**src/rtl/lod_normalizer_pipe_if.sv**
```systemverilog
// Handshake and payload bundle for the leading-bit detector/normaliser.
// The master side produces items and consumes results; the slave side is the pipeline.
interface lod_normalizer_pipe_if #(
  parameter int WIDTH = 32,
  parameter int TAG_W = 4
);
  localparam int PW = $clog2(WIDTH);

  logic             in_valid;
  logic             in_ready;
  logic [WIDTH-1:0] in_value;
  logic [1:0]       in_mode;
  logic [TAG_W-1:0] in_tag;

  logic             out_valid;
  logic             out_ready;
  logic             out_found;
  logic [PW-1:0]    out_position;
  logic [PW-1:0]    out_shift;
  logic [WIDTH-1:0] out_normalized;
  logic [TAG_W-1:0] out_tag;

  modport master (
    output in_valid, in_value, in_mode, in_tag, out_ready,
    input  in_ready, out_valid, out_found, out_position, out_shift, out_normalized, out_tag
  );

  modport slave (
    input  in_valid, in_value, in_mode, in_tag, out_ready,
    output in_ready, out_valid, out_found, out_position, out_shift, out_normalized, out_tag
  );
endinterface

```
**src/rtl/lod_normalizer_pipe.sv**
```systemverilog
// Leading-one / trailing-one / leading-sign detector with normalising shift, PIPE_STAGES cycles latency.
// Valid/ready skid-free pipeline: a stage loads when any stage from it to the output is empty or the output retires.
module lod_normalizer_pipe #(
  parameter int WIDTH       = 32,
  parameter int PIPE_STAGES = 2,
  parameter int TAG_W       = 4
) (
  input logic                clk,
  input logic                rst,
  lod_normalizer_pipe_if.slave bus
);
  localparam int PW = $clog2(WIDTH);

  if (PIPE_STAGES < 1 || PIPE_STAGES > 4) begin : g_bad_stages
    $error("lod_normalizer_pipe: PIPE_STAGES must be 1..4");
  end
  if (WIDTH < 4) begin : g_bad_width
    $error("lod_normalizer_pipe: WIDTH must be >= 4");
  end

  typedef struct packed {
    logic             found;
    logic [PW-1:0]    pos;
    logic [PW-1:0]    shift;
    logic [WIDTH-1:0] norm;
    logic [TAG_W-1:0] tag;
  } res_t;

  // Full detect-and-shift result for one item; mode 11 falls through to the leading-one path.
  function automatic res_t detect(input logic [WIDTH-1:0] v, input logic [1:0] m,
                                  input logic [TAG_W-1:0] tg);
    res_t             r;
    logic [WIDTH-1:0] t;
    r      = '0;
    r.tag  = tg;
    r.norm = v;
    t      = v;
    if (m == 2'b10) begin
      t            = v ^ {WIDTH{v[WIDTH-1]}};
      t[WIDTH-1]   = 1'b0;
    end
    r.found = |t;
    if (m == 2'b01) begin
      for (int i = WIDTH - 1; i >= 0; i--) begin
        if (t[i]) r.pos = PW'(i);
      end
      r.shift = r.pos;
      if (r.found) r.norm = v >> r.shift;
    end else begin
      for (int i = 0; i < WIDTH; i++) begin
        if (t[i]) r.pos = PW'(i);
      end
      if (r.found) begin
        r.shift = (m == 2'b10) ? (PW'(WIDTH - 2) - r.pos) : (PW'(WIDTH - 1) - r.pos);
        r.norm  = v << r.shift;
      end
    end
    return r;
  endfunction

  res_t                   in_res;
  res_t                   st_dat  [PIPE_STAGES];
  res_t                   prv_dat [PIPE_STAGES];
  logic [PIPE_STAGES-1:0] st_vld;
  logic [PIPE_STAGES-1:0] prv_vld;
  logic [PIPE_STAGES-1:0] can_load;

  assign in_res = detect(bus.in_value, bus.in_mode, bus.in_tag);

  always_comb begin
    prv_vld    = '0;
    prv_vld[0] = bus.in_valid;
    prv_dat[0] = in_res;
    for (int k = 1; k < PIPE_STAGES; k++) begin
      prv_vld[k] = st_vld[k-1];
      prv_dat[k] = st_dat[k-1];
    end
  end

  // Written in closed form (any hole downstream, or a retire) to keep the ready chain acyclic.
  always_comb begin
    logic all_full;
    all_full = 1'b1;
    can_load = '0;
    for (int k = 0; k < PIPE_STAGES; k++) begin
      all_full = 1'b1;
      for (int j = k; j < PIPE_STAGES; j++) begin
        all_full = all_full & st_vld[j];
      end
      can_load[k] = bus.out_ready | ~all_full;
    end
  end

  always_ff @(posedge clk) begin
    if (rst) begin
      st_vld <= '0;
      for (int k = 0; k < PIPE_STAGES; k++) begin
        st_dat[k] <= '0;
      end
    end else begin
      for (int k = 0; k < PIPE_STAGES; k++) begin
        if (can_load[k]) begin
          st_vld[k] <= prv_vld[k];
          if (prv_vld[k]) st_dat[k] <= prv_dat[k];
        end
      end
    end
  end

  assign bus.in_ready       = can_load[0];
  assign bus.out_valid      = st_vld[PIPE_STAGES-1];
  assign bus.out_found      = st_dat[PIPE_STAGES-1].found;
  assign bus.out_position   = st_dat[PIPE_STAGES-1].pos;
  assign bus.out_shift      = st_dat[PIPE_STAGES-1].shift;
  assign bus.out_normalized = st_dat[PIPE_STAGES-1].norm;
  assign bus.out_tag        = st_dat[PIPE_STAGES-1].tag;
endmodule

```
**src/flat_wrapper.sv**
```systemverilog
// flat-port wrapper written by rule: the top's interface ports become plain ports
module lod_normalizer_pipe_flat 
#(
  parameter int WIDTH       = 32,
  parameter int PIPE_STAGES = 2,
  parameter int TAG_W       = 4
)
  (clk, rst, bus_in_valid, bus_in_value, bus_in_mode, bus_in_tag, bus_out_ready, bus_in_ready, bus_out_valid, bus_out_found, bus_out_position, bus_out_shift, bus_out_normalized, bus_out_tag);
  lod_normalizer_pipe_if #(.WIDTH(WIDTH), .TAG_W(TAG_W)) bus_i ();
  input logic clk;
  input logic rst;
  input wire logic [$bits(bus_i.in_valid)-1:0] bus_in_valid;
  input wire logic [$bits(bus_i.in_value)-1:0] bus_in_value;
  input wire logic [$bits(bus_i.in_mode)-1:0] bus_in_mode;
  input wire logic [$bits(bus_i.in_tag)-1:0] bus_in_tag;
  input wire logic [$bits(bus_i.out_ready)-1:0] bus_out_ready;
  output wire logic [$bits(bus_i.in_ready)-1:0] bus_in_ready;
  output wire logic [$bits(bus_i.out_valid)-1:0] bus_out_valid;
  output wire logic [$bits(bus_i.out_found)-1:0] bus_out_found;
  output wire logic [$bits(bus_i.out_position)-1:0] bus_out_position;
  output wire logic [$bits(bus_i.out_shift)-1:0] bus_out_shift;
  output wire logic [$bits(bus_i.out_normalized)-1:0] bus_out_normalized;
  output wire logic [$bits(bus_i.out_tag)-1:0] bus_out_tag;
  assign bus_i.in_valid = bus_in_valid;
  assign bus_i.in_value = bus_in_value;
  assign bus_i.in_mode = bus_in_mode;
  assign bus_i.in_tag = bus_in_tag;
  assign bus_i.out_ready = bus_out_ready;
  assign bus_in_ready = bus_i.in_ready;
  assign bus_out_valid = bus_i.out_valid;
  assign bus_out_found = bus_i.out_found;
  assign bus_out_position = bus_i.out_position;
  assign bus_out_shift = bus_i.out_shift;
  assign bus_out_normalized = bus_i.out_normalized;
  assign bus_out_tag = bus_i.out_tag;
  lod_normalizer_pipe #(.WIDTH(WIDTH), .PIPE_STAGES(PIPE_STAGES), .TAG_W(TAG_W)) u_core (.clk(clk), .rst(rst), .bus(bus_i));
endmodule
```
**config.mk**
```make
export PLATFORM = ihp-sg13g2
export DESIGN_NAME = lod_normalizer_pipe_flat
export DESIGN_NICKNAME = d
export VERILOG_FILES = /design/src/rtl/lod_normalizer_pipe_if.sv /design/src/rtl/lod_normalizer_pipe.sv /design/src/flat_wrapper.sv
export SDC_FILE = /design/constraint.sdc
export NUM_CORES = 1
export LEC_CHECK = 0
export BUFFER_PORTS_ARGS = -buffer_cell sg13g2_buf_2
export CAP_MARGIN = 20
export CORE_MARGIN = 18
export CORE_UTILIZATION = 36
export DETAILED_ROUTE_END_ITERATION = 8
export GPL_TIMING_DRIVEN = 0
export PLACE_DENSITY_LB_ADDON = 0.25
export SLEW_MARGIN = 25
export SYNTH_ARGS = -nofsm -noshare
export SYNTH_HDL_FRONTEND = slang
export SYNTH_SLANG_ARGS = --single-unit
```
**constraint.sdc**
```tcl
create_clock -name clk -period 3.5 [get_ports clk]
set_input_delay 1.05 -clock clk [delete_from_list [all_inputs] [get_ports clk]]
set_output_delay 1.05 -clock clk [all_outputs]
set_load 0.1 [all_outputs]
```
After elaboration in Yosys (flattened, before gate mapping) --
Memory sizes are Yosys's and may differ from the RTL's. Cells that the tools add are included.
Word-level totals: register bits 2, bits in writable memories 94, logic and storage cells 100, memories kept 1
Operators by class: $add $sub $neg 2, equality and inequality tests 2, shift operators 2, muxes and demuxes 82, bitwise gates (word level) 8, reduce and logical (&&, ||, !) cells 1
Memories:
- u_core.st_dat | words 2, bits a word 47, rd ports 2, clocked after Yosys merged registers in 0, write ports 2, RTL line lod_normalizer_pipe.sv:62 | res_t st_dat [PIPE_STAGES];
Operator list (number):
- $mux W5 | 51
- $mux W47 | 2
- $mux W32 | 2
- $mux W42 | 1
- $mux W37 | 1
- $mux W4 | 8
- $reduce_or A32 Y1 | 1
- $shl A32 B5 Y32 | 1
- $shr A32 B5 Y32 | 1
- $xor A31 B31 Y31 | 1
- $mux W3 | 4
- $mux W1 | 11
- $sub A5 B5 Y5 const A | 2
- $mux W2 | 2
- $or A1 B1 Y1 | 4
- $eq A2 B1 Y1 const B | 1
- $eq A2 B2 Y1 const B | 1
- $not A1 Y1 | 2
- $and A1 B1 Y1 | 1

Logic depth before layout (Yosys ltp) --
Gate-level depths: netlist (run 1).
depth in word-level cells 40, depth in mapped cells 19, mapped depth without buffers 11

Least setup slack after synthesis (run 1) --
Ideal clock, no wire load.
path type input port to flip-flop, from input port bus_in_value[31], to memory u_core.st_dat[0][25] (netlist name), setup time 0.119 ns, arrival time 2.915 ns, data required time 3.381 ns, slack 0.466 ns, stages 16, buffers on the path 5, path through buf_8 nand3b_1 buf_8 mux2_1 a21oi_1 a221oi_1 o21ai_1 buf_4 nor2b_1 buf_8 buf_16 mux4_1 mux2_1 a22oi_1 nand4_1 a21o_1
RTL lines:
- start, declared | RTL line flat_wrapper.sv:13 | input wire logic [$bits(bus_i.in_value)-1:0] bus_in_value;
- end, declared | RTL line lod_normalizer_pipe.sv:62

==> results of run 1 <==
## cell type report
type	instances	area (µm²)	share of cell area
timing repair buffer	232	2230	0.106
multi-input combinational	921	10700	0.508
buffer	140	1540	0.0732
clock buffer	17	749	0.0355
sequential	96	4700	0.223
tie	96	697	0.0330
inverter	85	463	0.0219
## registers in the layout (all words and copies together) (netlist names)
name           count
u_core.st_vld      2
u_core.st_dat     94
## worst max-delay path, stage by stage
cell      delay (ns)
buf_8           0.06
buf_8           0.08
nand3b_1        0.12
buf_8           0.11
buf_8           0.09
buf_8           0.08
buf_8           0.08
buf_2           0.10
buf_4           0.11
buf_2           0.10
buf_4           0.11
nor2_2          0.08
nand2b_1        0.07
a22oi_1         0.11
a21o_1          0.14
buf_4           0.13
buf_8           0.09
buf_4           0.12
buf_2           0.12
buf_4           0.13
mux2_1          0.18
a221oi_1        0.27
a21oi_1         0.11
## per-layer routing
layer,up-vias,wire (µm),track usage
Metal1,5160,-,-
Metal2,5080,23800,0.239
Metal3,586,25200,0.181
Metal4,37,4700,0.0119
Metal5,-,372,0.00175
## power by group through the flow
stage | Sequential, mW | Clock (mW) | Combinational [mW]
floorplan | 1.66 | 0 | 0.572
global placement | 1.61 | 0 | 0.833
detailed placement | 1.61 | 0 | 0.877
CTS | 1.60 | 1.03 | 0.902
global route | 1.60 | 1.07 | 1.02
finish | 1.60 | 1.01 | 0.966
## timing repair
action                                  CTS  global route
pin swaps                                23            39
setup buffers                            27            32
hold buffers                              0             0
endpoints found under the setup margin   42            32
resized for setup                        57            65
## final timing paths
| path | startpoint | endpoint | slack, ns |
|---|---|---|---|
| worst max register to register | u_core.st_vld[1] | u_core.st_dat[0][24] | 1.31 |
| worst min-delay path | u_core.st_dat[0][1] | u_core.st_dat[0][48] | 0.30 |
| worst min register to register | u_core.st_dat[0][1] | u_core.st_dat[0][48] | 0.30 |
| worst max-delay path | bus_in_value[31] | u_core.st_dat[0][19] | 0.02 |
## cell families (layout without fill, tap and decap cells)
| group | Yosys count | after routing | synth area share |
|---|---|---|---|
| compound gates | 323 | 323 | 0.197 |
| xor+xnor | 3 | 3 | 0.00252 |
| buf+inv | 229 | 474 | 0.114 |
| flops | 96 | 96 | 0.272 |
| mux | 138 | 138 | 0.180 |
| other cells | 1 | 96 | 0.000419 |
| simple gates | 457 | 457 | 0.235 |
## cells in the mapped netlist (all sizes together)
cell type / count / area, µm²
nor2: 72 / 537
a21o: 18 / 229
a21oi: 75 / 691
mux2: 107 / 1940
nor2b: 24 / 221
nor4: 12 / 163
nand2: 116 / 853
tiehi: 1 / 7.26
xnor2: 3 / 43.5
nand4: 27 / 294
mux4: 31 / 1180
a221oi: 46 / 668
or2: 12 / 109
a22oi: 82 / 890
and4: 3 / 43.5
dfrbpq: 96 / 4700
nand2b: 24 / 223
inv: 85 / 463
and2: 50 / 454
buf: 144 / 1500
nor3: 21 / 198
or3: 9 / 114
and3: 8 / 102
nand3b: 5 / 63.5
o21ai: 102 / 925
or4: 3 / 43.5
nand3: 71 / 644
## through the flow
stage	setup slack (ns)	utilization	power (mW)	instances	hold WS (ns)
floorplan	0.466	-	2.23	1342	0.274
CTS	0.00403	0.435	3.53	1558	0.265
detailed placement	-1.43	0.411	2.49	1515	0.291
finish	0.0172	0.448	3.57	1587	0.298
global route	-0.0352	0.448	3.69	1587	0.309
global placement	-0.121	0.394	2.44	1408	0.285
==> summary.txt, run 1 <==
Drt
  – DRC: 0
  – WL final: 54100 µm
  – DR WL/cell: 34.1 µm
  – Via count: 10900
  – Antenna Nets Post-Route: 0
  – Avg Vias per Cell: 6.84
  – 1st-pass router iterations: 5
  – DRT iter0 DRCs: 980

Worst setup path
  – CP Max Fanout: 8
  – Crit. End Element: register
  – Worst Path Required: 3.67 ns
  – R2R cell count: 13
  – Crit Path Class: input pin to register
  – Worst EP arrival: 3.65 ns
  – Critical path startpoint category: input pin

Logic synthesis
  – Syn avg cell area: 13.9 µm²
  – Syn Inst Count: 1247
  – Post-synthesis cell type count: 38
  – YS warnings: 1
  – Mapped cell area: 17300 µm²
  – Synthesized flop and latch total: 96
  – Sequential share of the synthesized area: 0.272

Layout
  – Nets@finish: 1631
  – Fraction of layout cells with a size suffix above 1: 0.152
  – P&R area growth vs syn: 21.9%
  – Commonest non-fill, non-tap cells in the layout: buf_1 (184), buf_2 (124), nand2_1 (111)
  – Layout fillers: 2959
  – Design Area, Final: 21100 µm²
  – Commonest non-fill, non-tap cell in the layout: buf_1
  – Number of diodes: 0

Power
  – Comb power frac: 0.271
  – Switching share of power: 0.253
  – Peak supply drop: 4.40 mV
  – P_int: 2.67 mW
  – Flop pwr share: 0.447
  – Cell Pwr Density: 169 nW/µm²
  – Lkg Pwr: 1730 nW
  – Clock share of power: 0.283
  – Sw Pwr: 904 µW

Floorplanning
  – # rows: 57
  – Die width: 255 µm
  – # IOs: 91
  – Die H: 255 µm
  – Tap cells: 0
  – Initial Util: 0.367
  – Core box area: 47200 µm²
  – Die ar.: 65200 µm²

Clock network
  – CTS Root Cell: buf_8
  – CTS sink cnt: 96
  – Worst skew pair latency: 0.30 ns
  – Clock Pin Slew Worst Setup and Hold Paths: 0.03 ns
  – Clock Path Buffers: 2
  – CTS tree: built
  – Inserted Clock Buffers: 17
  – H-tree levels: 4

Job
  – Max-cap violations: 0

Placed design
  – Post-DP Area: 19400 µm²
  – PortBufs: 66
  – Hpwl dp: 44900 µm
  – Gpl congestion: 0.547

Timing
  – Max_slew headroom: 0.831
  – Clock Skews: 0.00328 ns
  – Least-Margin Pin Slew: 0.425 ns
  – Setup violations, final: 0
  – Final Hold Vio Count: 0
  – F_max: 0.287 GHz
  – Fin crit share: 0.995
  – Tmin final: 3.48 ns
  – Sum of negative setup slack: 0 ns
  – Max-fanout violation count: 1
  – Max-slew violation count: 0

GRT
  – First-pass GRT wire length: 78800 µm
  – Vias in the first global route: 10800
  – Global-route usage over all layers: 0.107
  – Pin count of the biggest net entering global routing: 17
  – Total grt overflow: 0
  – Initial antenna violation count: 0

Status
  – Failing checks: fanout limit
  – Outcome: complete, but fails checks

Hold path
  – Min-Delay Path Depth: 2
  – Hold Crit Class: register to register
Note: power is estimated with default switching activity, not from simulation.
==> inputs of run 2 (changes only) <==
==> constraint.sdc (replaced) <==
create_clock -name clk -period 3.3 [get_ports clk]
set_input_delay 0.33 -clock clk [delete_from_list [all_inputs] [get_ports clk]]
set_output_delay 0.33 -clock clk [all_outputs]
set_load 0.1 [all_outputs]
==> summary.txt, run 2 (same netlist as run 1, synthesis figures left out) <==
Power
  – Switching share of power: 0.254 (+0.000535)
  – Peak supply drop: 4.69 mV (+6.6%)
  – Comb power frac: 0.260 (-0.011)
  – Clock share of power: 0.287 (+0.004)
  – Total Power: 3.73 mW (+4.5%)
  – Flop pwr share: 0.453 (+0.006)
  – Cell Pwr Density: 183 nW/µm² (+8.3%)
  – Sw Pwr: 947 µW (+4.7%)
  – Lkg Pwr: 1770 nW (+1.8%)
  – P_int: 2.78 mW (+4.4%)

Timing
  – Setup violations, final: 0 (unchanged)
  – Tmin final: 3.21 ns
  – Max-fanout violation count: 1 (unchanged)
  – F_max: 0.312 GHz
  – Hold Slack: 0.204 ns (-0.0946 ns)
  – Setup ws final: 0.0931 ns (+0.0759 ns)
  – Max_slew headroom: 0.834 (+0.00374)
  – Fin crit share: 0.972
  – Clock Skews: 0.00517 ns (+0.00189 ns)
  – Max-slew violation count: 0 (unchanged)
  – Final Hold Vio Count: 0 (unchanged)
  – Least-Margin Pin Slew: 0.415 ns (-0.00939 ns)

Drt
  – DR WL/cell: 34.5 µm (+1.1%)
  – Via count: 10800 (-0.84%)
  – DRC: 0 (unchanged)
  – Metal2 WL: 23500 µm (-1.1%)
  – DRT iter0 DRCs: 1021 (+4.2%)
  – 1st-pass router iterations: 5 (unchanged)
  – Metal4 Wirelength: 4320 µm (-8.2%)
  – WL final: 53400 µm (-1.3%)
  – Metal3 Wirelength: 25300 µm (+0.14%)
  – Avg Vias per Cell: 6.95 (+1.5%)
  – Antenna Nets Post-Route: 0 (unchanged)

Layout
  – Number of diodes: 0 (unchanged)
  – P&R area growth vs syn: 17.7%
  – Fraction of layout cells with a size suffix above 1: 0.129 (-0.0235)
  – Commonest non-fill, non-tap cells in the layout: buf_1 (171), buf_2 (131), nand2_1 (112)
  – Nets@finish: 1594 (-2.3%)
  – Design Area, Final: 20400 µm² (-3.5%)
  – Top flop regs: u_core.st_dat: 94 flops, u_core.st_vld: 2 flops
  – Commonest non-fill, non-tap cell in the layout: buf_1
  – Non-Filler Instances: 1550 (-2.3%)
  – Layout fillers: 3003 (+1.5%)
  – Top reg by flops: u_core.st_dat
  – Number of flip-flops in the largest register: 94 (unchanged)

Worst setup path
  – Crit Path Class: input pin to register
  – Worst Path Required: 3.47 ns (-0.20 ns)
  – Worst EP arrival: 3.38 ns (-0.27 ns)
  – Critical path startpoint category: input pin
  – Crit. End Element: register
  – CP Max Fanout: 8 (unchanged)

GRT
  – Total grt overflow: 0 (unchanged)
  – Vias in the first global route: 10700 (-0.95%)
  – Pin count of the biggest net entering global routing: 17 (unchanged)
  – Global-route usage over all layers: 0.106 (-0.000705)
  – First-pass GRT wire length: 78200 µm (-0.67%)
  – Initial antenna violation count: 0 (unchanged)

Floorplanning
  – Initial Util: 0.367 (unchanged)
  – # IOs: 91 (unchanged)
  – Die ar.: 65200 µm² (unchanged)
  – # rows: 57 (unchanged)
  – Die H: 255 µm (unchanged)
  – Die width: 255 µm (unchanged)
  – Tap cells: 0 (unchanged)
  – Core box area: 47200 µm² (unchanged)

Placed design
  – Placed Cells: 1515 (unchanged)
  – Hpwl dp: 44900 µm (unchanged)
  – Gpl congestion: 0.547 (unchanged)
  – PortBufs: 66 (unchanged)
  – Post-DP Area: 19400 µm² (unchanged)
  – Pre-CTS WS: -0.906 ns (+0.520 ns)

Clock network
  – H-tree levels: 4 (unchanged)
  – Clock Pin Slew Worst Setup and Hold Paths: 0.03 ns (about the same)
  – Inserted Clock Buffers: 17 (unchanged)
  – CTS Root Cell: buf_8
  – CTS tree: built
  – Worst skew pair latency: 0.30 ns (about the same)
  – CTS sink cnt: 96 (unchanged)
  – Clock Path Buffers: 2 (unchanged)

Status
  – Failing checks: fanout limit
  – Outcome: complete, but fails checks

Hold path
  – Hold Crit Class: input pin to register

Job
  – Max-cap violations: 0 (unchanged)
run 2: repair_timing:
| item | CTS | global route |
|---|---|---|
| pin swaps | 3 | 13 |
| hold buffers | 0 | 0 |
| endpoints found under the setup margin | 36 | 32 |
| gates cloned | 0 | 0 |
| gates resized for setup | 18 | 16 |
| setup buffers | 5 | 14 |
run 2: per-stage QoR:
step / util / TNS [ns]
4_1_cts: 0.428 / 0
2_1_floorplan: - / 0
3_3_place_gp: 0.394 / 0
5_1_grt: 0.432 / -0.00579
6_report: 0.432 / 0
3_5_place_dp: 0.411 / -25.60
run 2: worst paths after layout:
kind	start	slack, ns	to	cells past startpoint
setup / recovery	bus_in_value[31]	0.09	u_core.st_dat[0][23]	24
hold / removal	bus_in_tag[0]	0.20	u_core.st_dat[0][0]	3
setup reg to reg	u_core.st_vld[1]	1.14	u_core.st_dat[0][24]	13
hold reg to reg	u_core.st_dat[0][1]	0.30	u_core.st_dat[0][48]	2
run 2: power by group through the flow:
stage               combinational (mW)  clock (mW)  sequential (mW)
floorplan                        0.606           0             1.76
global placement                 0.884           0             1.71
detailed placement               0.930           0             1.71
CTS                              0.936        1.10             1.69
global route                      1.03        1.14             1.70
finish                           0.969        1.07             1.69
run 2: per-layer routing:
| metal | vias up | share of wire | track usage |
|---|---|---|---|
| Metal1 | 5084 | - | - |
| Metal2 | 5093 | 0.44 | 0.239 |
| Metal3 | 568 | 0.47 | 0.179 |
| Metal4 | 27 | 0.081 | 0.0101 |
| Metal5 | - | 0.0053 | 0.00175 |
run 2: final cells by class:
class / count / area (µm²) / area share
Tie cell: 96 / 697 / 0.0342
Sequential cell: 96 / 4700 / 0.231
Timing Repair Buffer: 192 / 1600 / 0.0787
Buffer: 143 / 1500 / 0.0734
Inverter: 85 / 463 / 0.0227
Multi-Input combinational cell: 921 / 10700 / 0.523
Clock buffer: 17 / 749 / 0.0368
run 2: worst max-delay path: stages:
cell      delay, ns
buf_8          0.05
buf_2          0.15
nand3b_1       0.15
buf_8          0.11
buf_4          0.12
buf_8          0.10
buf_2          0.13
buf_8          0.11
buf_2          0.13
buf_2          0.11
buf_2          0.13
nand2_1        0.08
nand2_1        0.07
a221oi_1       0.22
buf_4          0.17
buf_8          0.08
buf_2          0.14
mux2_2         0.24
mux2_1         0.19
a22oi_1        0.14
o21ai_1        0.09
buf_4          0.11
a221oi_1       0.14
o21ai_1        0.09
==> inputs of run 3 (changes only) <==
CORE_ASPECT_RATIO = 1.75   (was default)
==> summary.txt, run 3 (same netlist as run 1, synthesis figures left out) <==
Worst setup path
  – Critical path buffers and inverters: 13 (-1)
  – Crit. Startpoint: bus_in_value[31]
  – CP most frequent cell: buf_2
  – Slowest CP cell: a221oi_1
  – R2R cell count: 13 (unchanged)
  – Crit path depth: 22 (-8.3%)
  – Cell family with most CP delay: buffers and inverters
  – Worst Path Required: 3.40 ns (-0.07 ns)
  – Critical path startpoint category: input pin
  – Worst stage delay on the critical path: 0.29 ns (+0.05 ns)
  – Crit Path Class: input pin to register
  – End of the critical path: u_core.st_dat[0][19]
  – Worst R2R End: u_core.st_dat[0][24]
  – Crit. End Element: register
  – Crit-path cells: buf_8 > buf_2 > nand3b_1 > buf_8 > buf_4 > buf_8 > buf_4 > buf_8 > buf_2 > buf_2 > buf_2 > a221oi_1 > o21ai_1 > a21oi_2 > a21o_1 > buf_4 > buf_2 > buf_4 > mux2_1 > mux2_1 > a221oi_1 > a21oi_1
  – Reg2reg start: u_core.st_vld[1]
  – R2R Setup Slk: 0.88 ns (-0.26 ns)
  – CP Max Fanout: 8 (unchanged)
  – Worst EP arrival: 3.31 ns (-0.07 ns)

Timing
  – F_max: 0.311 GHz (-0.18%)
  – Fin crit share: 0.974 (+0.00175)
  – Max_slew headroom: 0.827 (-0.00685)
  – Setup ws final: 0.0874 ns (-0.00578 ns)
  – Setup violations, final: 0 (unchanged)
  – Tmin final: 3.21 ns (+0.00578 ns)
  – Least-Margin Pin Slew: 0.433 ns (+0.0172 ns)
  – Final Hold Vio Count: 0 (unchanged)
  – Max-slew violation count: 0 (unchanged)
  – Clock Skews: 0.00493 ns (-0.000244 ns)
  – Hold Slack: 0.274 ns (+0.0698 ns)
  – Max-fanout violation count: 0 (-1)
  – RSZ-0062 raised after global routing: false

Drt
  – WL final: 57400 µm (+7.6%)
  – Antenna Nets Post-Route: 0 (unchanged)
  – Metal4 Wirelength: 11300 µm (+160%)
  – 1st-pass router iterations: 5 (unchanged)
  – Metal2 WL: 26300 µm (+12%)
  – Via count: 11300 (+5.3%)
  – DR WL/cell: 36.6 µm (+6.1%)
  – DRC: 0 (unchanged)
  – Uppermost layer routed: Metal5
  – DRT iter0 DRCs: 1181 (+16%)
  – Metal3 Wirelength: 19800 µm (-21%)
  – Avg Vias per Cell: 7.22 (+3.9%)

Layout
  – Commonest non-fill, non-tap cell in the layout: buf_1
  – Multi-input gate area: 10700 µm² (+0.17%)
  – Number of diodes: 0 (unchanged)
  – Number of flip-flops in the largest register: 94 (unchanged)
  – Fraction of layout cells with a size suffix above 1: 0.143 (+0.0136)
  – Non-Filler Instances: 1571 (+1.4%)
  – Layout fillers: 3030 (+0.90%)
  – Commonest non-fill, non-tap cells in the layout: buf_1 (173), buf_2 (131), nand2_1 (113)
  – Top flop regs: u_core.st_dat: 94 flops, u_core.st_vld: 2 flops
  – Nets@finish: 1615 (+1.3%)
  – Top reg by flops: u_core.st_dat
  – Flip-flop and latch area: 4700 µm² (unchanged)
  – P&R area growth vs syn: 20.9%

Floorplanning
  – Initial Util: 0.365 (-0.00213)
  – Die width: 202 µm (-21%)
  – # rows: 76 (+33%)
  – Die ar.: 65800 µm² (+0.95%)
  – Die H: 326 µm (+28%)
  – # IOs: 91 (unchanged)
  – Tap cells: 0 (unchanged)
  – Core box area: 47400 µm² (+0.58%)

GRT
  – Vias in the first global route: 10600 (-1.2%)
  – First-pass GRT wire length: 82500 µm (+5.5%)
  – Initial antenna violation count: 0 (unchanged)
  – Pin count of the biggest net entering global routing: 9 (-8)
  – Global-route usage over all layers: 0.114 (+0.00791)
  – Total grt overflow: 0 (unchanged)

Clock network
  – Hold buffer count at CTS: 0 (unchanged)
  – H-tree levels: 4 (unchanged)
  – Clock Pin Slew Worst Setup and Hold Paths: 0.02 ns (about the same)
  – CTS Root Cell: buf_16
  – CTS tree: built
  – CTS sink cnt: 96 (unchanged)
  – Clock Path Buffers: 3 (+1)
  – Worst skew pair latency: 0.23 ns (-0.07 ns)
  – Inserted Clock Buffers: 25 (+8)

Placed design
  – Gpl congestion: 0.542 (-0.90%)
  – Pre-CTS WS: -1.07 ns (-0.166 ns)
  – Placed Cells: 1515 (unchanged)
  – Hpwl dp: 49400 µm (+10%)
  – PortBufs: 66 (unchanged)

Power
  – Peak supply drop: 4.22 mV (-10%)
  – Total Power: 4.20 mW (+13%)
  – Lkg Pwr: 1750 nW (-0.78%)
  – Cell Pwr Density: 201 nW/µm² (+9.5%)

Job
  – Max-cap violations: 0 (unchanged)

Status
  – Outcome: completed

Hold path
  – Hold Crit Class: input pin to register
-- run 3: power breakdown --
part           internal (mW)  switching, mW
sequential              1.67         0.0292
combinational          0.404          0.595
clock                   1.10          0.406
-- run 3: layout make-up --
class / count / area share
flip-flops and latches: 96 / 0.225
inverters: 85 / 0.0221
clock buffers: 25 / 0.0542
tie cells: 96 / 0.0333
multi-input cells: 921 / 0.510
repair buffers: 205 / 0.0844
plain buffers: 143 / 0.0714
-- run 3: tightest hold or removal path: stages --
cell and delay (ns):
buf_2 0.06, nand2_1 0.03, a21oi_1 0.05
-- run 3: worst min-delay path by stage --
stage | start | end | depth (start not counted) | slack [ns]
floorplan | u_core.st_dat[0][43] | u_core.st_dat[0][43] | 2 | 0.27
global placement | u_core.st_dat[0][45] | u_core.st_dat[0][45] | 2 | 0.29
detailed placement | u_core.st_dat[0][43] | u_core.st_dat[0][43] | 2 | 0.29
CTS | bus_in_valid | u_core.st_vld[0] | 3 | 0.25
global route | bus_in_valid | u_core.st_vld[0] | 3 | 0.25
finish | bus_in_tag[3] | u_core.st_dat[0][3] | 3 | 0.27
-- run 3: routing by layer --
metal	vias up	GRT usage
Metal5	-	0
Metal4	22	0.0449
Metal1	5162	-
Metal2	5265	0.302
Metal3	892	0.134
-- run 3: per-stage QoR --
step | setup TNS (ns) | utilization | cell area (µm²)
4_1_cts | 0 | 0.437 | 20700
3_5_place_dp | -31.63 | 0.408 | 19400
6_report | 0 | 0.441 | 20900
5_1_grt | 0 | 0.441 | 20900
2_1_floorplan | 0 | - | 18000
3_3_place_gp | 0 | 0.392 | 18600
-- run 3: repair_timing --
item | in CTS | in global routing
gates cloned | 0 | 0
endpoints found under the setup margin | 39 | 31
pin swaps | 16 | 15
hold endpoints to repair | 0 | 0
setup buffers | 16 | 16
gates resized for setup | 33 | 20
